This run uses the ASAP7 PDK with modified .lib files. The gates' delay, capacitance and power values were changed, so the results differ from those of the original ASAP7. The other PDK files (.lef, .gds, wire RC) are unchanged.

--- src/rtl/gpio_ctrl_if.sv ---
// Register bus between a host and gpio_ctrl: addressed single-cycle
// write/read strobes, with registered read data qualified by rvalid.
interface gpio_ctrl_if;
  logic [2:0]  addr;
  logic [31:0] wdata;
  logic        we;
  logic        re;
  logic [31:0] rdata;
  logic        rvalid;

  modport master (
    output addr, wdata, we, re,
    input  rdata, rvalid
  );

  modport slave (
    input  addr, wdata, we, re,
    output rdata, rvalid
  );
endinterface

--- src/rtl/gpio_ctrl.sv ---
// gpio_ctrl: register-mapped GPIO block with a 2-flop input synchronizer,
// per-pin output/enable registers and a programmable clock divider (xclk).
// Optional feature macro GPIO_EDGE_IRQ_EN adds per-pin edge detection,
// a rw1c STATUS register, MASK/RISE_EN/FALL_EN and a level irq. Without
// it, addresses 3-6 read as zero, writes to them are dropped and irq is 0.
module gpio_ctrl #(
  parameter int WIDTH = 8,
  parameter int DIV_W = 26
) (
  input  logic             clk,
  input  logic             rst,
  gpio_ctrl_if.slave       bus,
  input  logic [WIDTH-1:0] gpio_i,
  output logic [WIDTH-1:0] gpio_o,
  output logic [WIDTH-1:0] gpio_oe,
  output logic             xclk,
  output logic             done,
  output logic             irq
);

  localparam logic [2:0] A_OUT    = 3'd0;
  localparam logic [2:0] A_DIR    = 3'd1;
  localparam logic [2:0] A_IN     = 3'd2;
  localparam logic [2:0] A_STATUS = 3'd3;
  localparam logic [2:0] A_MASK   = 3'd4;
  localparam logic [2:0] A_RISE   = 3'd5;
  localparam logic [2:0] A_FALL   = 3'd6;
  localparam logic [2:0] A_DIV    = 3'd7;

  // Roughly mid-scale divide so an unconfigured xclk blinks slowly.
  localparam logic [DIV_W-1:0] DIV_RST = DIV_W'((64'd1 << (DIV_W - 1)) - 64'd1);

  logic [WIDTH-1:0] out_r;
  logic [WIDTH-1:0] dir_r;
  logic [WIDTH-1:0] sync1;
  logic [WIDTH-1:0] sync2;
  logic [DIV_W-1:0] div_r;
  logic [DIV_W-1:0] cnt;
  logic [WIDTH-1:0] wdata_w;
  logic [31:0]      rd_mux;
  logic [31:0]      rdata_r;
  logic             rvalid_r;
  logic             xclk_r;
  logic             done_r;
  logic             wr_div;
  logic             unused_wdata;

  assign wdata_w      = bus.wdata[WIDTH-1:0];
  assign wr_div       = bus.we && (bus.addr == A_DIV);
  assign unused_wdata = ^bus.wdata;

  assign gpio_o     = out_r;
  assign gpio_oe    = dir_r;
  assign xclk       = xclk_r;
  assign done       = done_r;
  assign bus.rdata  = rdata_r;
  assign bus.rvalid = rvalid_r;

  // Plain read/write control registers.
  always_ff @(posedge clk or negedge rst) begin
    if (!rst) begin
      out_r <= '0;
      dir_r <= '0;
      div_r <= DIV_RST;
    end else if (bus.we) begin
      case (bus.addr)
        A_OUT:   out_r <= wdata_w;
        A_DIR:   dir_r <= wdata_w;
        A_DIV:   div_r <= bus.wdata[DIV_W-1:0];
        default: ;
      endcase
    end
  end

  // Two-flop synchronizer for the asynchronous pin inputs.
  always_ff @(posedge clk or negedge rst) begin
    if (!rst) begin
      sync1 <= '0;
      sync2 <= '0;
    end else begin
      sync1 <= gpio_i;
      sync2 <= sync1;
    end
  end

`ifdef GPIO_EDGE_IRQ_EN
  logic [WIDTH-1:0] status_r;
  logic [WIDTH-1:0] mask_r;
  logic [WIDTH-1:0] rise_en_r;
  logic [WIDTH-1:0] fall_en_r;
  logic [WIDTH-1:0] sync_d;
  logic [WIDTH-1:0] edge_set;
  logic [WIDTH-1:0] status_clr;
  logic [1:0]       warm;
  logic             edge_en;

  // Detection stays off until sync_d holds a real pin sample, so a pin
  // already high at reset release is not seen as a rising edge.
  assign edge_en    = (warm == 2'd3);
  assign edge_set   = edge_en ? (( sync2 & ~sync_d & rise_en_r) |
                                 (~sync2 &  sync_d & fall_en_r)) : '0;
  assign status_clr = (bus.we && (bus.addr == A_STATUS)) ? wdata_w : '0;
  assign irq        = |(status_r & mask_r);

  // Edge-detect history and warm-up counter after reset.
  always_ff @(posedge clk or negedge rst) begin
    if (!rst) begin
      sync_d <= '0;
      warm   <= 2'd0;
    end else begin
      sync_d <= sync2;
      if (!edge_en) warm <= warm + 2'd1;
    end
  end

  // Interrupt configuration and sticky status (a new event beats a clear).
  always_ff @(posedge clk or negedge rst) begin
    if (!rst) begin
      status_r  <= '0;
      mask_r    <= '0;
      rise_en_r <= '0;
      fall_en_r <= '0;
    end else begin
      status_r <= (status_r & ~status_clr) | edge_set;
      if (bus.we) begin
        case (bus.addr)
          A_MASK:  mask_r    <= wdata_w;
          A_RISE:  rise_en_r <= wdata_w;
          A_FALL:  fall_en_r <= wdata_w;
          default: ;
        endcase
      end
    end
  end
`else
  assign irq = 1'b0;
`endif

  // Read-data mux, sampled before any same-cycle write lands.
  always_comb begin
    rd_mux = '0;
    case (bus.addr)
      A_OUT:    rd_mux[WIDTH-1:0] = out_r;
      A_DIR:    rd_mux[WIDTH-1:0] = dir_r;
      A_IN:     rd_mux[WIDTH-1:0] = sync2;
`ifdef GPIO_EDGE_IRQ_EN
      A_STATUS: rd_mux[WIDTH-1:0] = status_r;
      A_MASK:   rd_mux[WIDTH-1:0] = mask_r;
      A_RISE:   rd_mux[WIDTH-1:0] = rise_en_r;
      A_FALL:   rd_mux[WIDTH-1:0] = fall_en_r;
`endif
      A_DIV:    rd_mux[DIV_W-1:0] = div_r;
      default:  rd_mux = '0;
    endcase
  end

  // Registered read response; rdata holds between reads.
  always_ff @(posedge clk or negedge rst) begin
    if (!rst) begin
      rdata_r  <= '0;
      rvalid_r <= 1'b0;
    end else begin
      rvalid_r <= bus.re;
      if (bus.re) rdata_r <= rd_mux;
    end
  end

  // Divider: count 0..DIV, toggle xclk and flag done on wrap; a DIV write
  // restarts the count without toggling.
  always_ff @(posedge clk or negedge rst) begin
    if (!rst) begin
      cnt    <= '0;
      xclk_r <= 1'b0;
      done_r <= 1'b0;
    end else if (wr_div) begin
      cnt    <= '0;
      done_r <= 1'b0;
    end else if (cnt == div_r) begin
      cnt    <= '0;
      xclk_r <= ~xclk_r;
      done_r <= 1'b1;
    end else begin
      cnt    <= cnt + DIV_W'(1);
      done_r <= 1'b0;
    end
  end

endmodule

--- src/flat_wrapper.sv ---
// flat-port wrapper written by rule: the top's interface ports become plain ports
module gpio_ctrl_flat 
#(
  parameter int WIDTH = 8,
  parameter int DIV_W = 26
)
  (clk, rst, gpio_i, gpio_o, gpio_oe, xclk, done, irq, bus_addr, bus_wdata, bus_we, bus_re, bus_rdata, bus_rvalid);
  gpio_ctrl_if bus_i ();
  input  logic clk;
  input  logic rst;
  input  logic [WIDTH-1:0] gpio_i;
  output logic [WIDTH-1:0] gpio_o;
  output logic [WIDTH-1:0] gpio_oe;
  output logic xclk;
  output logic done;
  output logic irq;
  input wire logic [$bits(bus_i.addr)-1:0] bus_addr;
  input wire logic [$bits(bus_i.wdata)-1:0] bus_wdata;
  input wire logic [$bits(bus_i.we)-1:0] bus_we;
  input wire logic [$bits(bus_i.re)-1:0] bus_re;
  output wire logic [$bits(bus_i.rdata)-1:0] bus_rdata;
  output wire logic [$bits(bus_i.rvalid)-1:0] bus_rvalid;
  assign bus_i.addr = bus_addr;
  assign bus_i.wdata = bus_wdata;
  assign bus_i.we = bus_we;
  assign bus_i.re = bus_re;
  assign bus_rdata = bus_i.rdata;
  assign bus_rvalid = bus_i.rvalid;
  gpio_ctrl #(.WIDTH(WIDTH), .DIV_W(DIV_W)) u_core (.clk(clk), .rst(rst), .bus(bus_i), .gpio_i(gpio_i), .gpio_o(gpio_o), .gpio_oe(gpio_oe), .xclk(xclk), .done(done), .irq(irq));
endmodule
--- config.mk ---
export PLATFORM = asap7
export DESIGN_NAME = gpio_ctrl_flat
export DESIGN_NICKNAME = d
export VERILOG_FILES = /design/src/rtl/gpio_ctrl_if.sv /design/src/rtl/gpio_ctrl.sv /design/src/flat_wrapper.sv
export SDC_FILE = /design/constraint.sdc
export NUM_CORES = 1
export LEC_CHECK = 0
export ABC_AREA = 1
export BUFFER_PORTS_ARGS = -buffer_cell BUFx2_ASAP7_75t_R
export CAP_MARGIN = 5
export CORE_ASPECT_RATIO = 1.1
export CORE_MARGIN = 1.2
export CORE_UTILIZATION = 30
export CORNER = WC
export DETAILED_ROUTE_END_ITERATION = 16
export GPL_ROUTABILITY_DRIVEN = 0
export GPL_TIMING_DRIVEN = 0
export SLEW_MARGIN = 20
export SYNTH_ARGS = -nofsm -noshare
export SYNTH_HDL_FRONTEND = slang
export SYNTH_SLANG_ARGS = --single-unit
export WC_NLDM_LIB_FILES = /design/modified/asap7sc7p5t_AO_RVT_SS_nldm_211120.lib /design/modified/asap7sc7p5t_INVBUF_RVT_SS_nldm_220122.lib /design/modified/asap7sc7p5t_OA_RVT_SS_nldm_211120.lib /design/modified/asap7sc7p5t_SIMPLE_RVT_SS_nldm_211120.lib /design/modified/asap7sc7p5t_SEQ_RVT_SS_nldm_220123.lib
--- constraint.sdc ---
# times in ps, capacitances in fF
create_clock -name clk -period 830 [get_ports clk]
set_clock_uncertainty 20 [all_clocks]
set_input_delay 249 -clock clk [delete_from_list [all_inputs] [get_ports clk]]
set_output_delay 249 -clock clk [all_outputs]
set_load 2 [all_outputs]
--- asap7_excerpts/config.mk ---
# From asap7/config.mk (excerpt)
# The design's config.mk overrides what is set with ?=.
export DONT_USE_CELLS          = *x1p*_ASAP7* *xp*_ASAP7*
export DONT_USE_CELLS          += SDF* ICG*
export MIN_ROUTING_LAYER       ?= M2
export MIN_CLK_ROUTING_LAYER   ?= M4
export MAX_ROUTING_LAYER       ?= M7
--- asap7_excerpts/tech.lef ---
# From asap7/lef/asap7_tech_1x_201209.lef (excerpt)
LAYER M2
  TYPE ROUTING ;
  DIRECTION HORIZONTAL ;
  WIDTH 0.018 ;
  PITCH 0.045 0.036 ;
END M2
LAYER M3
  TYPE ROUTING ;
  DIRECTION VERTICAL ;
  PITCH 0.036 ;
  WIDTH 0.018 ;
END M3
LAYER M4
  TYPE ROUTING ;
  DIRECTION HORIZONTAL ;
  PITCH 0.048 ;
  WIDTH 0.024 ;
END M4
LAYER M5
  TYPE ROUTING ;
  DIRECTION VERTICAL ;
  PITCH 0.048 ;
  WIDTH 0.024 ;
END M5
LAYER M6
  TYPE ROUTING ;
  DIRECTION HORIZONTAL ;
  PITCH 0.064 ;
  WIDTH 0.032 ;
END M6
LAYER M7
  TYPE ROUTING ;
  DIRECTION VERTICAL ;
  PITCH 0.064 ;
  WIDTH 0.032 ;
  TYPE ROUTING ;
  DIRECTION VERTICAL ;
END M7
# From asap7/lef/asap7sc7p5t_28_R_1x_220121a.lef (excerpt)
SITE asap7sc7p5t
  CLASS CORE ;
  SIZE 0.054 BY 0.270 ;
END asap7sc7p5t
--- asap7_excerpts/setRC.tcl ---
# From asap7/setRC.tcl (excerpt)
# Resistance in kohm and capacitance in fF, per um of wire. Final timing uses extracted values instead.
set_layer_rc -layer M2 -resistance 4.62311E-02 -capacitance 1.84542E-01
set_layer_rc -layer M3 -resistance 3.63251E-02 -capacitance 1.53955E-01
set_layer_rc -layer M4 -resistance 2.03083E-02 -capacitance 1.89434E-01
set_layer_rc -layer M5 -resistance 1.93005E-02 -capacitance 1.71593E-01
set_layer_rc -layer M6 -resistance 1.18619E-02 -capacitance 1.76146E-01
set_layer_rc -layer M7 -resistance 1.25311E-02 -capacitance 1.47030E-01
set_wire_rc -signal -resistance 3.23151E-02 -capacitance 1.73323E-01
set_wire_rc -clock -resistance 5.13971E-02 -capacitance 1.44549E-01
--- asap7_excerpts/modified/cells.lib ---
/* Modified .lib (not the original ASAP7 values) */
/* Excerpt of the modified library that the flow read. Cells: for some kinds of gate, the type with
   the most instances after synthesis (run 1). It also covers part of the worst setup path after
   synthesis (run 1). Delay tables are given for some arcs of that path, cut to the rows and columns
   near its slews and loads. Of an arc's conditions, only those that set its delay on the path are
   kept. The other tables are samples, cut to their first index points. Units and nominal
   conditions, the same in each file, are given once. Other cells, attributes and tables are
   omitted. */
/* /design/modified/asap7sc7p5t_INVBUF_RVT_SS_nldm_220122.lib (modified) */
library (asap7sc7p5t_INVBUF_RVT_SS_nldm_211120) {
  delay_model : table_lookup;
  capacitive_load_unit (1,ff);
  leakage_power_unit : "1pW";
  time_unit : "1ps";
  voltage_unit : "1V";
  input_threshold_pct_fall : 50;
  input_threshold_pct_rise : 50;
  nom_voltage : 0.63;
  output_threshold_pct_fall : 50;
  output_threshold_pct_rise : 50;
  slew_lower_threshold_pct_fall : 10;
  slew_lower_threshold_pct_rise : 10;
  slew_upper_threshold_pct_fall : 90;
  slew_upper_threshold_pct_rise : 90;
  lu_table_template (delay_template_7x7_x1) {
    variable_1 : input_net_transition;
    variable_2 : total_output_net_capacitance;
  }
  power_lut_template (power_template_7x7_x1) {
    variable_1 : input_transition_time;
    variable_2 : total_output_net_capacitance;
  }
  cell (BUFx2_ASAP7_75t_R) {
    area : 0.0729;
    leakage_power () {
      value : 2319.66;
    }
    pin (Y) {
      direction : output;
      function : "A";
      max_capacitance : 92.16;
    }
    pin (A) {
      direction : input;
      capacitance : 0.511565;
      rise_capacitance : 0.511565;
      fall_capacitance : 0.511439;
    }
  }
  cell (BUFx3_ASAP7_75t_R) {
    area : 0.08748;
    pin (Y) {
      direction : output;
      function : "A";
      max_capacitance : 92.16;
      timing () {
        related_pin : "A";
        timing_sense : positive_unate;
        timing_type : combinational;
        cell_fall (delay_template_7x7_x1) {
          index_1 ("20, 40, 80, 160");
          index_2 ("2.88, 5.76, 11.52, 23.04");
          values ( \
            "37.1587, 43.4347, 54.5355, 75.5753", \
            "44.8477, 51.1474, 62.2436, 83.1336", \
            "56.9659, 63.5414, 74.8855, 95.8976", \
            "72.7304, 79.937, 91.5813, 112.914" \
          );
        }
      }
    }
    pin (A) {
      direction : input;
      capacitance : 0.593584;
      rise_capacitance : 0.593533;
      fall_capacitance : 0.593584;
    }
  }
  cell (INVx1_ASAP7_75t_R) {
    area : 0.04374;
    leakage_power () {
      value : 841.518;
    }
    pin (Y) {
      direction : output;
      function : "!A";
      max_capacitance : 46.08;
      internal_power () {
        related_pin : "A";
        rise_power (power_template_7x7_x1) {
          index_1 ("5, 10, 20");
          index_2 ("0.72, 1.44");
          values ( \
            "0.0680737, 0.0691245", \
            "0.0661277, 0.0676256", \
            "0.0638979, 0.0649335" \
          );
        }
      }
    }
    pin (A) {
      direction : input;
      capacitance : 0.497739;
      rise_capacitance : 0.497739;
      fall_capacitance : 0.497176;
    }
  }
  cell (INVx2_ASAP7_75t_R) {
    area : 0.05832;
    pin (Y) {
      direction : output;
      function : "!A";
      max_capacitance : 92.16;
      timing () {
        related_pin : "A";
        timing_sense : negative_unate;
        timing_type : combinational;
        cell_fall (delay_template_7x7_x1) {
          index_1 ("5, 10, 20");
          index_2 ("1.44, 2.88");
          values ( \
            "8.87213, 12.9656", \
            "10.9776, 15.0808", \
            "14.696, 19.4832" \
          );
        }
      }
    }
    pin (A) {
      direction : input;
      capacitance : 0.95405;
      rise_capacitance : 0.95405;
      fall_capacitance : 0.952579;
    }
  }
  cell (INVx3_ASAP7_75t_R) {
    area : 0.0729;
    pin (Y) {
      direction : output;
      function : "!A";
      max_capacitance : 92.16;
      timing () {
        related_pin : "A";
        timing_sense : negative_unate;
        timing_type : combinational;
        cell_rise (delay_template_7x7_x1) {
          index_1 ("20, 40, 80");
          index_2 ("2.88, 5.76");
          values ( \
            "19.1386, 26.2759", \
            "25.5427, 34.878", \
            "33.8312, 47.0164" \
          );
        }
      }
    }
    pin (A) {
      direction : input;
      capacitance : 1.41227;
      rise_capacitance : 1.41227;
      fall_capacitance : 1.41023;
    }
  }
}
/* /design/modified/asap7sc7p5t_OA_RVT_SS_nldm_211120.lib (modified) */
library (asap7sc7p5t_OA_RVT_SS_nldm_211120) {
  lu_table_template (delay_template_7x7_x1) {
    variable_1 : input_net_transition;
    variable_2 : total_output_net_capacitance;
  }
  cell (OA21x2_ASAP7_75t_R) {
    area : 0.10206;
    leakage_power () {
      value : 3144.56;
    }
    pin (Y) {
      direction : output;
      function : "(A1 * B) + (A2 * B)";
      max_capacitance : 92.16;
      timing () {
        related_pin : "B";
        timing_sense : positive_unate;
        timing_type : combinational;
        when : "(A1 * !A2)";
        cell_rise (delay_template_7x7_x1) {
          index_1 ("20, 40, 80");
          index_2 ("1.44, 2.88");
          values ( \
            "34.8856, 40.6215", \
            "39.7856, 45.5181", \
            "47.9572, 53.8568" \
          );
        }
      }
    }
    pin (A1) {
      direction : input;
      capacitance : 0.523265;
      rise_capacitance : 0.518498;
      fall_capacitance : 0.523265;
    }
    pin (A2) {
      direction : input;
      capacitance : 0.553782;
      rise_capacitance : 0.553782;
      fall_capacitance : 0.552988;
    }
    pin (B) {
      direction : input;
      capacitance : 0.54224;
      rise_capacitance : 0.54224;
      fall_capacitance : 0.536058;
    }
  }
}
/* /design/modified/asap7sc7p5t_SIMPLE_RVT_SS_nldm_211120.lib (modified) */
library (asap7sc7p5t_SIMPLE_RVT_SS_nldm_211120) {
  lu_table_template (delay_template_7x7_x1) {
    variable_1 : input_net_transition;
    variable_2 : total_output_net_capacitance;
  }
  power_lut_template (power_template_7x7_x1) {
    variable_1 : input_transition_time;
    variable_2 : total_output_net_capacitance;
  }
  cell (AND2x2_ASAP7_75t_R) {
    area : 0.08748;
    leakage_power () {
      value : 3094.09;
    }
    pin (Y) {
      direction : output;
      function : "(A * B)";
      max_capacitance : 92.16;
      timing () {
        related_pin : "A";
        timing_sense : positive_unate;
        timing_type : combinational;
        cell_rise (delay_template_7x7_x1) {
          index_1 ("5, 10");
          index_2 ("1.44, 2.88, 5.76");
          values ( \
            "41.0808, 49.318, 63.8261", \
            "43.151, 51.3841, 65.9024" \
          );
        }
      }
    }
    pin (A) {
      direction : input;
      capacitance : 0.536995;
      rise_capacitance : 0.536995;
      fall_capacitance : 0.524585;
    }
    pin (B) {
      direction : input;
      capacitance : 0.588466;
      rise_capacitance : 0.587866;
      fall_capacitance : 0.588466;
    }
  }
  cell (NAND2x1_ASAP7_75t_R) {
    area : 0.08748;
    leakage_power () {
      value : 1111.69;
    }
    pin (Y) {
      direction : output;
      function : "(!A) + (!B)";
      max_capacitance : 46.08;
      timing () {
        related_pin : "B";
        timing_sense : negative_unate;
        timing_type : combinational;
        cell_rise (delay_template_7x7_x1) {
          index_1 ("10, 20, 40");
          index_2 ("0.72, 1.44, 2.88");
          values ( \
            "11.8669, 16.0763, 24.1085", \
            "14.9158, 18.9717, 27.0869", \
            "19.6397, 24.9795, 33.3391" \
          );
        }
        cell_fall (delay_template_7x7_x1) {
          index_1 ("20, 40, 80");
          index_2 ("1.44, 2.88, 5.76");
          values ( \
            "14.723, 20.1218, 30.8778", \
            "19.2613, 26.003, 37.0019", \
            "25.0486, 34.3709, 48.1571" \
          );
        }
      }
      internal_power () {
        related_pin : "B";
        rise_power (power_template_7x7_x1) {
          index_1 ("5, 10");
          index_2 ("0.72, 1.44");
          values ( \
            "0.122319, 0.126145", \
            "0.117295, 0.122086" \
          );
        }
      }
    }
    pin (A) {
      direction : input;
      capacitance : 0.73067;
      rise_capacitance : 0.73067;
      fall_capacitance : 0.705012;
    }
    pin (B) {
      direction : input;
      capacitance : 0.730311;
      rise_capacitance : 0.730238;
      fall_capacitance : 0.730311;
    }
  }
  cell (NOR2x1_ASAP7_75t_R) {
    area : 0.08748;
    leakage_power () {
      value : 2001.74;
    }
    pin (Y) {
      direction : output;
      function : "(!A * !B)";
      max_capacitance : 46.08;
      timing () {
        related_pin : "A";
        timing_sense : negative_unate;
        timing_type : combinational;
        cell_rise (delay_template_7x7_x1) {
          index_1 ("5, 10");
          index_2 ("0.72, 1.44");
          values ( \
            "15.3392, 20.4543", \
            "17.1345, 22.2875" \
          );
        }
      }
    }
    pin (A) {
      direction : input;
      capacitance : 1.00602;
      rise_capacitance : 0.977008;
      fall_capacitance : 1.00602;
    }
    pin (B) {
      direction : input;
      capacitance : 1.02255;
      rise_capacitance : 1.02255;
      fall_capacitance : 1.02071;
    }
  }
  cell (OR3x1_ASAP7_75t_R) {
    area : 0.08748;
    leakage_power () {
      value : 2018.92;
    }
    pin (Y) {
      direction : output;
      function : "(A) + (B) + (C)";
      max_capacitance : 46.08;
      timing () {
        related_pin : "A";
        timing_sense : positive_unate;
        timing_type : combinational;
        cell_fall (delay_template_7x7_x1) {
          index_1 ("10, 20, 40");
          index_2 ("0.72, 1.44");
          values ( \
            "57.0078, 64.6893", \
            "60.0851, 67.7649", \
            "67.7909, 75.4229" \
          );
        }
      }
    }
    pin (A) {
      direction : input;
      capacitance : 0.543687;
      rise_capacitance : 0.543687;
      fall_capacitance : 0.542955;
    }
    pin (B) {
      direction : input;
      capacitance : 0.505794;
      rise_capacitance : 0.499266;
      fall_capacitance : 0.505794;
    }
    pin (C) {
      direction : input;
      capacitance : 0.50631;
      rise_capacitance : 0.497465;
      fall_capacitance : 0.50631;
    }
  }
  cell (TIEHIx1_ASAP7_75t_R) {
    area : 0.04374;
    leakage_power () {
      value : 1.77178;
    }
    pin (H) {
      direction : output;
      function : "1";
    }
  }
  cell (XOR2x2_ASAP7_75t_R) {
    area : 0.16038;
    leakage_power () {
      value : 4575.23;
    }
    pin (Y) {
      direction : output;
      function : "(A * !B) + (!A * B)";
      max_capacitance : 92.16;
      timing () {
        related_pin : "A";
        timing_sense : positive_unate;
        timing_type : combinational;
        when : "!B";
        cell_rise (delay_template_7x7_x1) {
          index_1 ("5, 10, 20");
          index_2 ("1.44, 2.88, 5.76");
          values ( \
            "34.3404, 40.6877, 51.624", \
            "35.8546, 42.1883, 53.1169", \
            "38.4631, 44.7966, 55.7076" \
          );
        }
      }
    }
    pin (A) {
      direction : input;
      capacitance : 0.754057;
      rise_capacitance : 0.697321;
      fall_capacitance : 0.754057;
    }
    pin (B) {
      direction : input;
      capacitance : 0.802029;
      rise_capacitance : 0.802029;
      fall_capacitance : 0.794905;
    }
  }
}
/* /design/modified/asap7sc7p5t_SEQ_RVT_SS_nldm_220123.lib (modified) */
library (asap7sc7p5t_SEQ_RVT_SS_nldm_220123) {
  lu_table_template (delay_template_7x7) {
    variable_1 : input_net_transition;
    variable_2 : total_output_net_capacitance;
  }
  power_lut_template (passive_power_template_7x1) {
    variable_1 : input_transition_time;
  }
  cell (DFFASRHQNx1_ASAP7_75t_R) {
    area : 0.37908;
    leakage_power () {
      value : 5005.49;
    }
    pin (QN) {
      direction : output;
      function : "IQN";
      max_capacitance : 46.08;
      timing () {
        related_pin : "CLK";
        timing_sense : non_unate;
        timing_type : rising_edge;
        cell_rise (delay_template_7x7) {
          index_1 ("5, 10");
          index_2 ("0.72, 1.44");
          values ( \
            "90.4933, 100.25", \
            "92.7037, 102.478" \
          );
        }
      }
    }
    pin (CLK) {
      direction : input;
      capacitance : 0.399263;
      rise_capacitance : 0.399263;
      fall_capacitance : 0.398724;
      internal_power () {
        when : "(!D * !RESETN * !SETN * !QN)";
        rise_power (passive_power_template_7x1) {
          index_1 ("5, 10, 20");
          values ( \
            "0.135852, 0.134845, 0.133252" \
          );
        }
      }
    }
    pin (D) {
      direction : input;
      capacitance : 0.485586;
      rise_capacitance : 0.485586;
      fall_capacitance : 0.479958;
    }
    pin (RESETN) {
      direction : input;
      capacitance : 0.647703;
      rise_capacitance : 0.647703;
      fall_capacitance : 0.644981;
    }
    pin (SETN) {
      direction : input;
      capacitance : 0.944297;
      rise_capacitance : 0.944297;
      fall_capacitance : 0.943828;
    }
    ff (IQN,IQNN) {
      clear : "!SETN";
      clocked_on : "CLK";
      next_state : "!D";
      preset : "!RESETN";
    }
  }
}
(results with the modified .lib)
# [Cells and area after synthesis (run 1), for the excerpt's cell types]
[synth_cell_usage] cell_type="NAND2x1" n=140 total_area_um2=12.247
[synth_cell_usage] cell_type="INVx1" n=126 total_area_um2=5.511
[synth_cell_usage] cell_type="DFFASRHQNx1" n=113 total_area_um2=42.836
[synth_cell_usage] cell_type="OA21x2" n=42 total_area_um2=4.287
[synth_cell_usage] cell_type="NOR2x1" n=32 total_area_um2=2.799
[synth_cell_usage] cell_type="XOR2x2" n=22 total_area_um2=3.528
[synth_cell_usage] cell_type="OR3x1" n=21 total_area_um2=1.837
[synth_cell_usage] cell_type="BUFx2" n=12 total_area_um2=0.875
[synth_cell_usage] cell_type="BUFx3" n=10 total_area_um2=0.875
[synth_cell_usage] cell_type="INVx2" n=5 total_area_um2=0.292
[synth_cell_usage] cell_type="INVx3" n=2 total_area_um2=0.146
[synth_cell_usage] cell_type="AND2x2" n=1 total_area_um2=0.087
[synth_cell_usage] cell_type="TIEHIx1" n=1 total_area_um2=0.044
[synth_cell_usage] cell_type="types not in the excerpt (14)" n=112 total_area_um2=16.096
[synth_cell_usage] cell_type="total" n=639 total_area_um2=91.460

# [Cell delays on the worst setup path before layout (run 1)]
# OpenSTA, ideal clock, no wires.
[synth_launch] path_kind="input -> register" input_arrival_ps=249.0
[synth_path_arcs] cell_type="INVx2" arc="A -> Y" edge_in_out="rise -> fall" in_slew_ps=0.0 output_load_fF=2.06 arc_delay_ps=8.5
[synth_path_arcs] cell_type="OR3x1" arc="A -> Y" edge_in_out="fall -> fall" in_slew_ps=13.1 output_load_fF=0.59 arc_delay_ps=56.6
[synth_path_arcs] cell_type="BUFx3" arc="A -> Y" edge_in_out="fall -> fall" in_slew_ps=24.5 output_load_fF=6.44 arc_delay_ps=46.5
[synth_path_arcs] cell_type="INVx3" arc="A -> Y" edge_in_out="fall -> rise" in_slew_ps=31.8 output_load_fF=2.92 arc_delay_ps=23.0
[synth_path_arcs] cell_type="NAND2x1" arc="B -> Y" edge_in_out="rise -> fall" in_slew_ps=26.6 output_load_fF=4.98 arc_delay_ps=30.0
[synth_path_arcs] cell_type="BUFx3" arc="A -> Y" edge_in_out="fall -> fall" in_slew_ps=43.9 output_load_fF=5.88 arc_delay_ps=52.6
[synth_path_arcs] cell_type="NAND2x1" arc="B -> Y" edge_in_out="fall -> rise" in_slew_ps=30.4 output_load_fF=0.54 arc_delay_ps=16.2
[synth_path_arcs] cell_type="OA21x2" arc="B -> Y" edge_in_out="rise -> rise" in_slew_ps=27.3 output_load_fF=0.49 arc_delay_ps=32.9
[synth_capture] arrival_ps=515.3 t_required_ps=769.3 slack_ps=254.0

(results with the modified .lib)
==> flow_metrics.tcl, run 1 <==
set metrics [dict create \
    clockBufferDepth 2 \
    start_util_pct 30.50 \
    fp.dieH_um 20.71 \
    postCtsSetupBuffers 0 \
    cap_violations 0 \
    grt_pass1_vias 5456 \
    final_hold_viol_count 0 \
    status "completed" \
    drt-total-wl_mm 1.858 \
    rsz0062_at_grt "false" \
    async_flop_share_pct 100.0 \
    placement.io_buffers 85 \
    core-area_um2 299.9 \
    clock-sinks 113 \
    avgViaCountPerCell 5.828 \
    r2r_slack_ps 315 \
    filler_cell_count 1468 \
    cts_buffers 17 \
    holdPathEnd "u_core.sync2[1]$_DFF_PN0_" \
    max-vdd-ir-drop_mv 1.578 \
    path_class "flop to output port" \
    pin_count 99 \
    hold_path.class "flop to flop" \
    fin_crit_sh_pct 74.59 \
    grtUsageTotal_pct 5.882 \
    drt_iter0_drc 97 \
    r2r-start "u_core.cnt[0]$_DFF_PN0_" \
    die_w_um 19.05 \
    fin_crit_ps 619.1 \
    slew_headroom_pct 57.10 \
    grt_pass1_wl_mm 2.916 \
    worstMarginPinSlew_ps 137.3 \
    htree_num_levels 4 \
    fmax_mhz 1615 \
    r2r_end "u_core.cnt[19]$_DFF_PN0_" \
    row_count 67 \
    worst_slack_ps 210.9 \
    drc 0 \
    hold_path_depth 1 \
    wl_per_cell_um 1.840 \
    path_max_fanout 3 \
    clk_pin_slew_worst_paths_ps 27 \
    arrival_ps 350 \
    r2r_cells 8 \
    post_cts_resized 0 \
    hpwl_mm 1.461 \
    preCtsSetupSlack_ps 184.1 \
    slew_viol_final 0 \
    cp-start-kind "flop" \
    p_per_area_nw_per_um2 2542 \
    cts_tree "built" \
    min_from "u_core.sync1[1]$_DFF_PN0_" \
    drive_gt1_share_pct 26.83 \
    dr.pass1.iters 4 \
    syn_area_um2 91.46 \
    vias 5886 \
    synth_cell_types 27 \
    clkLatencyLatePin_ps 142 \
    setup_viol 0 \
    ys_warn_count 1 \
    ys_seq_area_share_pct 46.84 \
    ys_ff_latch 113 \
    synth_cells 639 \
    synthToLayoutAreaGrowth_pct 25.17 \
    num-nets-final 910 \
    leakage_uw 1.351 \
    ant_nets 0 \
    critPathCaptureType "output port" \
    synth_area_per_cell_um2 0.1431 \
    antennaDiodeCount 0 \
    finalSetupTns_ps 0 \
    cts-root-buf "BUFx4" \
    die_area_um2 394.5 \
    synth_ff_type "DFFASRHQNx1" \
    ctsHoldBuffers 0 \
    grt_overflow_total 0 \
    required_ps 561 \
    grt_max_degree 48 \
]
## cell type report
| cell class | instances | area, µm² | share of cell area, % |
|---|---|---|---|
| Sequential cell | 113 | 42.84 | 37.42 |
| Multi-Input combinational cell | 362 | 39.54 | 34.54 |
| Timing Repair Buffer | 87 | 7.173 | 6.266 |
| Inverter | 133 | 5.949 | 5.196 |
| Tie cell | 120 | 5.249 | 4.585 |
| Tap cell | 134 | 3.907 | 3.413 |
| Clock inverter | 15 | 3.412 | 2.980 |
| Clock buffer | 17 | 3.368 | 2.942 |
| Buffer | 29 | 3.047 | 2.662 |
## synthesized netlist by cell type (2+ instances only)
cell | n | area share (%)
OR4x1 | 2 | 0.22
INVx3 | 2 | 0.16
NAND2x2 | 2 | 0.32
NOR2x1 | 32 | 3.1
OA21x2 | 42 | 4.7
INVx1 | 126 | 6.0
DFFASRHQNx1 | 113 | 47
OAI21x1 | 33 | 4.2
NAND2x1 | 140 | 13
INVx2 | 5 | 0.32
XOR2x2 | 22 | 3.9
XNOR2x2 | 11 | 1.9
BUFx6f | 2 | 0.32
BUFx2 | 12 | 0.96
BUFx3 | 10 | 0.96
OAI22x1 | 13 | 2.1
NAND3x1 | 40 | 7.0
OR3x1 | 21 | 2.0
BUFx12f | 3 | 0.86
## cell families after synthesis
group                  Yosys count  share of synthesized area (%)
flip-flops                     113                          46.84
buffers and inverters          162                          9.836
XOR/XNOR                        33                          5.787
AND/OR/NAND/NOR                241                          26.48
other                            2                        0.09565
AO/OA/AOI/OAI                   88                          10.97
## metal layers
| layer | vias to the layer above | wire (µm) | global-route usage [%] |
|---|---|---|---|
| M1 | 2260 | - | - |
| M4 | 55 | 139 | 2.022 |
| M2 | 3300 | 750 | 13.39 |
| M5 | 2 | 45 | 1.387 |
| M7 | - | 0 | 0 |
| M3 | 269 | 922 | 11.91 |
| M6 | 0 | 0 | 0 |
## critical path, stage by stage, from the launching register on
cell and delay [ps]:
DFFASRHQNx1 132, INVx1 34, BUFx2 44
## cell usage in the layout (no fill, tap or decap), drive strengths merged, types with 22 or more instances in the layout
master / netlist / routed
OA21: 42 / 42
NAND2: 142 / 142
INV: 133 / 140
OR3: 22 / 22
NOR2: 33 / 33
OAI21: 33 / 33
DFFASRHQN: 113 / 113
BUF: 29 / 133
XOR2: 22 / 22
TIEHI: 1 / 113
NAND3: 40 / 40
## registers in the layout, indices dropped and copies added (netlist names)
register	flops
u_core.bus.rvalid	1
u_core.cnt	26
u_core.gpio_oe	8
u_core.sync2	8
u_core.bus.rdata	26
u_core.xclk	1
u_core.done	1
u_core.gpio_o	8
u_core.div_r	26
u_core.sync1	8
## worst max path at each step
stage	start	to	slack, ps
6_report	u_core.gpio_o[7]$_DFFE_PN0P_	gpio_o[7]	211
5_1_grt	u_core.gpio_o[7]$_DFFE_PN0P_	gpio_o[7]	187
4_1_cts	u_core.gpio_o[7]$_DFFE_PN0P_	gpio_o[7]	200
3_5_place_dp	bus_addr[0]	u_core.gpio_oe[6]$_DFFE_PN0P_	184
3_3_place_gp	rst	u_core.div_r[22]$_DFFE_PN1P_	0.7
2_1_floorplan	bus_addr[0]	u_core.gpio_oe[6]$_DFFE_PN0P_	254
## where the power goes
part	internal [µW]	switching (µW)	total, µW
clock	60.5	63.6	124
combinational	34.2	38.9	74.0
sequential	75.8	16.6	92.8
## through the flow
step / cells / cell area, µm² / hold slack, ps / power, µW / utilization (%)
after floorplan: 757 / 96.62 / 60.81 / 148.4 / -
after global placement: 976 / 106.7 / 61.23 / 167.4 / 35.59
after detailed placement: 978 / 107.7 / 61.34 / 168.7 / 35.91
after CTS: 1010 / 114.5 / 56.69 / 293.6 / 38.17
after global routing: 1010 / 114.5 / 58.68 / 304.1 / 38.17
final: 1010 / 114.5 / 56.04 / 291.0 / 38.17
Power figures use the tool's default switching activity.
==> run 2: changes to the inputs <==
==> constraint.sdc (replaced) <==
# times in ps, capacitances in fF
create_clock -name clk -period 540 [get_ports clk]
set_clock_uncertainty 20 [all_clocks]
set_input_delay 162 -clock clk [delete_from_list [all_inputs] [get_ports clk]]
set_output_delay 162 -clock clk [all_outputs]
set_load 2 [all_outputs]
(results with the modified .lib)
==> run 2 against run 1 <==
  * Core utilization is 0.69 points higher
  * Critical endpoint is now gpio_o[3]
  * Sequential power is 52% higher
  * Largest cell class unchanged
  * Via count up 2.0%
  * Global-route usage barely moved
  * Flip-flop and latch count did not move
  * Total power is 56% higher
  * Design area up 1.8%
  * Combinational power is 64% higher
==> flow_metrics.tcl, run 2 (synthesized netlist as in run 1, its figures left out) <==
set metrics [dict create \
    grtUsageTotal_pct 5.916 \
    path_max_fanout 3 \
    final_cell_mix "NAND2x1 (140), INVx1 (125), BUFx2 (123), DFFASRHQNx1 (113), TIEHIx1 (113)" \
    worstMarginPinSlew_ps 138.4 \
    start_util_pct 30.50 \
    slew_headroom_pct 56.74 \
    drt-total-wl_mm 1.885 \
    required_ps 358 \
    hold_path.class "primary input to async pin" \
    core-area_um2 299.9 \
    layout_commonest_cell "NAND2x1" \
    ant_nets 0 \
    dpl.cell_count 978 \
    drive_gt1_share_pct 29.20 \
    regArea_um2 42.84 \
    vias 6003 \
    fmax_mhz 1893 \
    multi_input_area_um2 39.54 \
    grt_overflow_total 0 \
    clkPwrFrac_pct 42.2 \
    fin_crit_sh_pct 97.81 \
    avgViaCountPerCell 5.783 \
    switchingPower_uw 185.6 \
    drc 0 \
    dr.pass1.iters 4 \
    grt_pass1_wl_mm 2.934 \
    m2_length_um 758 \
    route.m4.wl_um 135 \
    comb_power_share_pct 26.7 \
    routed-wl-m3_um 945 \
    cp-start-kind "flop" \
    arrival_ps 346 \
    preCtsSetupSlack_ps -18.87 \
    row_count 67 \
    antennaDiodeCount 0 \
    leakage_uw 1.390 \
    worst_slack_ps 11.85 \
    synthToLayoutAreaGrowth_pct 27.44 \
    slew_viol_final 0 \
    drt_iter0_drc 90 \
    placement.io_buffers 85 \
    status "completed" \
    p_seq_share_pct 31.1 \
    power.share.switching_pct 40.92 \
    die_area_um2 394.5 \
    filler_cell_count 1474 \
    final_hold_viol_count 0 \
    critPathCaptureType "output port" \
    fp.dieH_um 20.71 \
    grt_max_degree 48 \
    cap_violations 0 \
    cts_tree "built" \
    clockBufferDepth 2 \
    pin_count 99 \
    postPlaceCellArea_um2 107.7 \
    max-vdd-ir-drop_mv 2.421 \
    clkLatencyLatePin_ps 141 \
    cts-root-buf "BUFx4" \
    cts_buffers 17 \
    fin_crit_ps 528.1 \
    intPower_uw 266.5 \
    grt_pass1_vias 5518 \
    hpwl_mm 1.461 \
    clock-sinks 113 \
    p_per_area_nw_per_um2 3890 \
    num-nets-final 938 \
    clk_pin_slew_worst_paths_ps 28 \
    fin_area_um2 116.6 \
    rsz0062_at_grt "false" \
    setup_viol 0 \
    die_w_um 19.05 \
    post_layout_nonfiller_instances 1038 \
    wl_per_cell_um 1.816 \
    htree_num_levels 4 \
    path_class "flop to output port" \
]
==> run 2: changes by cell type in the layout (fill, tap and decap cells not counted), sizes merged <==
cell	delta
BUF	+28
==> run 2: final cells by class <==
type                            instances  share of cell area, %
Inverter                              133                  5.116
Sequential cell                       113                  36.75
Timing Repair Buffer                  115                  7.918
Clock inverter                         15                  2.927
Tap cell                              134                  3.353
Multi-Input combinational cell        362                  33.93
Clock buffer                           17                  2.890
Buffer                                 29                  2.614
Tie cell                              120                  4.503
==> run 2: critical path: stages, from the launching register on <==
cell	delay [ps]
DFFASRHQNx1	135
INVx1	28
BUFx2	41
==> run 2: routing by layer <==
layer	global-route usage, %	part of all wire (%)	up-vias
M3	12.00	50	239
M5	1.387	2.4	2
M1	-	-	2316
M7	0	0	-
M6	0	0	0
M2	13.49	40	3389
M4	1.973	7.2	57
==> run 2: timing repair <==
item                       CTS  global route
setup endpoints to repair    1             9
resized for setup            0             1
setup buffers                1            17
hold endpoints to repair    31             0
hold buffers                10             0
==> run 2: path summary, 6_finish.rpt <==
check | from | endpoint | slack, ps | depth (start not counted)
worst max-delay path | u_core.gpio_o[3]$_DFFE_PN0P_ | gpio_o[3] | 12 | 2
worst min register to register | u_core.sync1[1]$_DFF_PN0_ | u_core.sync2[1]$_DFF_PN0_ | 56 | 1
min in group clk | gpio_i[4] | u_core.sync1[4]$_DFF_PN0_ | 25 | 2
worst min-delay path | rst | u_core.sync1[2]$_DFF_PN0_ | 19 | 2
worst max register to register | u_core.cnt[0]$_DFF_PN0_ | u_core.cnt[19]$_DFF_PN0_ | 28 | 10
max in group asynchronous | rst | u_core.div_r[22]$_DFFE_PN1P_ | 263 | 4
==> run 2: power by group through the flow <==
stage / Sequential (µW) / Combinational (µW) / Clock, µW
5_1_grt: 143 / 129 / 201
2_1_floorplan: 140 / 88.0 / 0
3_5_place_dp: 145 / 114 / 0
6_report: 141 / 121 / 191
4_1_cts: 143 / 116 / 193
3_3_place_gp: 145 / 111 / 0
==> run 2: stage by stage <==
stage	power [µW]	setup TNS [ps]	utilization [%]	hold slack (ps)
floorplan	227.5	0	-	60.81
global placement	256.7	-9057	35.59	61.23
detailed placement	258.7	-504.3	35.91	61.34
CTS	451.6	0	38.44	18.21
global route	473.1	0	38.86	11.59
finish	453.4	0	38.86	19.15
==> run 3: changes to the inputs <==
--- a/config.mk
+++ b/config.mk
@@ -15,6 +15,7 @@
 export DETAILED_ROUTE_END_ITERATION = 16
 export GPL_ROUTABILITY_DRIVEN = 0
 export GPL_TIMING_DRIVEN = 0
+export PLACE_DENSITY = 0.57
 export SLEW_MARGIN = 20
 export SYNTH_ARGS = -nofsm -noshare
 export SYNTH_HDL_FRONTEND = slang
(results with the modified .lib)
==> run 3 against run 2 <==
  * Clock power about the same
  * Wire length increased by 0.42%
  * Non-clock buffer count unchanged
  * Combinational power about the same
  * Critical path type unchanged
==> flow_metrics.tcl, run 3 (synthesized netlist as in run 1, its figures left out) <==
set metrics [dict create \
    cp_slowest_stage_delay_ps 133 \
    drc 0 \
    crit_buf_inv 2 \
    final_cell_mix "NAND2x1 (140), INVx1 (124), BUFx2 (124), DFFASRHQNx1 (113), TIEHIx1 (113)" \
    core-area_um2 299.9 \
    worstMarginPinSlew_ps 136.2 \
    grt_pass1_vias 5392 \
    wl_per_cell_um 1.824 \
    max-vdd-ir-drop_mv 3.128 \
    preCtsSetupSlack_ps -19.10 \
    htree_num_levels 4 \
    fmax_mhz 1907 \
    num-nets-final 938 \
    avgViaCountPerCell 5.759 \
    fin_crit_ps 524.3 \
    power.share.switching_pct 40.85 \
    worst-path-stages 2 \
    p_per_area_nw_per_um2 3885 \
    hpwl_mm 1.442 \
    cp-start-kind "flop" \
    grtUsageTotal_pct 5.940 \
    dpl.cell_count 978 \
    grt_max_degree 54 \
    slew_viol_final 0 \
    slew_headroom_pct 57.43 \
    cts_tree "built" \
    r2r-start "u_core.cnt[0]$_DFF_PN0_" \
    status "completed" \
    worst_slack_ps 15.71 \
    final_hold_viol_count 0 \
    r2r_cells 8 \
    arrival_ps 342 \
    switchingPower_uw 184.7 \
    crit_family "flip-flops" \
    vias 5978 \
    fin_area_um2 116.4 \
    layout_commonest_cell "NAND2x1" \
    final_util_pct 38.82 \
    holdWs_ps 27.08 \
    post_layout_nonfiller_instances 1038 \
    die_area_um2 394.5 \
    hold_path.class "primary input to flop" \
    cts-root-buf "BUFx4" \
    pin_count 99 \
    p_seq_share_pct 31.3 \
    drive_gt1_share_pct 29.31 \
    clk_pin_slew_worst_paths_ps 27 \
    drt-total-wl_mm 1.893 \
    r2r_end "u_core.cnt[19]$_DFF_PN0_" \
    grt_pass1_wl_mm 2.940 \
    cp-startpoint "u_core.gpio_o[1]$_DFFE_PN0P_" \
    clkPwrFrac_pct 42.1 \
    leakage_uw 1.387 \
    min_from "gpio_i[4]" \
    rsz0062_at_grt "false" \
    critPathCaptureType "output port" \
    die_w_um 19.05 \
    cap_violations 0 \
    row_count 67 \
    holdPathEnd "u_core.sync1[4]$_DFF_PN0_" \
    path_max_fanout 3 \
    postPlaceCellArea_um2 107.6 \
    r2r_slack_ps 21 \
    synthToLayoutAreaGrowth_pct 27.28 \
    start_util_pct 30.50 \
    intPower_uw 266.1 \
    antennaDiodeCount 0 \
    drt_iter0_drc 95 \
    hold_path_depth 2 \
    grt_overflow_total 0 \
    cts_buffers 17 \
    clkLatencyLatePin_ps 140 \
    cp_slowest_cell "DFFASRHQNx1" \
    fp.dieH_um 20.71 \
    path_cells "INVx1 -> BUFx2" \
    setup_viol 0 \
    clock-sinks 113 \
    comb_power_share_pct 26.6 \
    ant_nets 0 \
    fin_crit_sh_pct 97.09 \
    required_ps 358 \
    path_class "flop to output port" \
    dr.pass1.iters 4 \
    placement.io_buffers 85 \
    clockBufferDepth 2 \
]
## run 3: cell types whose count changed in the layout (fill, tap and decap cells not counted)
cell and delta:
INVx6 -1, INVx4 +1, BUFx16f +1, INVx2 +1, BUFx24 -1, CKINVDCx8 +1, CKINVDCx5p33 -1, BUFx3 -1
BUFx2 +1, INVx1 -1
## run 3: metal layers
layer / routed length, µm / global-route usage, %
M2: 765 / 13.46
M3: 945 / 12.00
M4: 131 / 2.012
M5: 51 / 1.519
M6: 0 / 0
M7: 0 / 0
## run 3: power groups by stage
stage | Combinational (µW) | Clock (µW) | Sequential, µW
after floorplan | 88.0 | 0 | 140
after global routing | 129 | 201 | 144
after CTS | 115 | 193 | 143
after global placement | 111 | 0 | 146
after detailed placement | 114 | 0 | 145
final | 120 | 190 | 141
## run 3: worst max path at each step
stage	to	slack (ps)
after CTS	gpio_oe[7]	4
after global placement	u_core.div_r[1]$_DFFE_PN1P_	-218
after global routing	u_core.cnt[19]$_DFF_PN0_	0.4
final	gpio_o[1]	16
after floorplan	u_core.gpio_oe[6]$_DFFE_PN0P_	51
after detailed placement	u_core.div_r[0]$_DFFE_PN1P_	-19
## run 3: area by class of cell
class	instances	area [µm²]
clock buffers	17	3.368
fillers	1516	183.5
repair buffers	115	9.098
well taps	134	3.907
plain buffers	29	3.047
flip-flops and latches	113	42.84
multi-input cells	362	39.54
clock inverters	15	3.383
tie cells	120	5.249
inverters	133	5.978
## run 3: metrics by stage
stage	power [µW]	TNS, ps
floorplan	227.5	0
detailed placement	258.6	-557.3
finish	452.2	0
global placement	257.0	-10786
global route	473.0	0
CTS	451.5	0
## run 3: repair_timing
item	CTS	global route
endpoints found under the hold margin	24	0
gates resized for setup	0	2
setup buffers	0	18
hold buffers	10	0
endpoints found under the setup margin	0	12
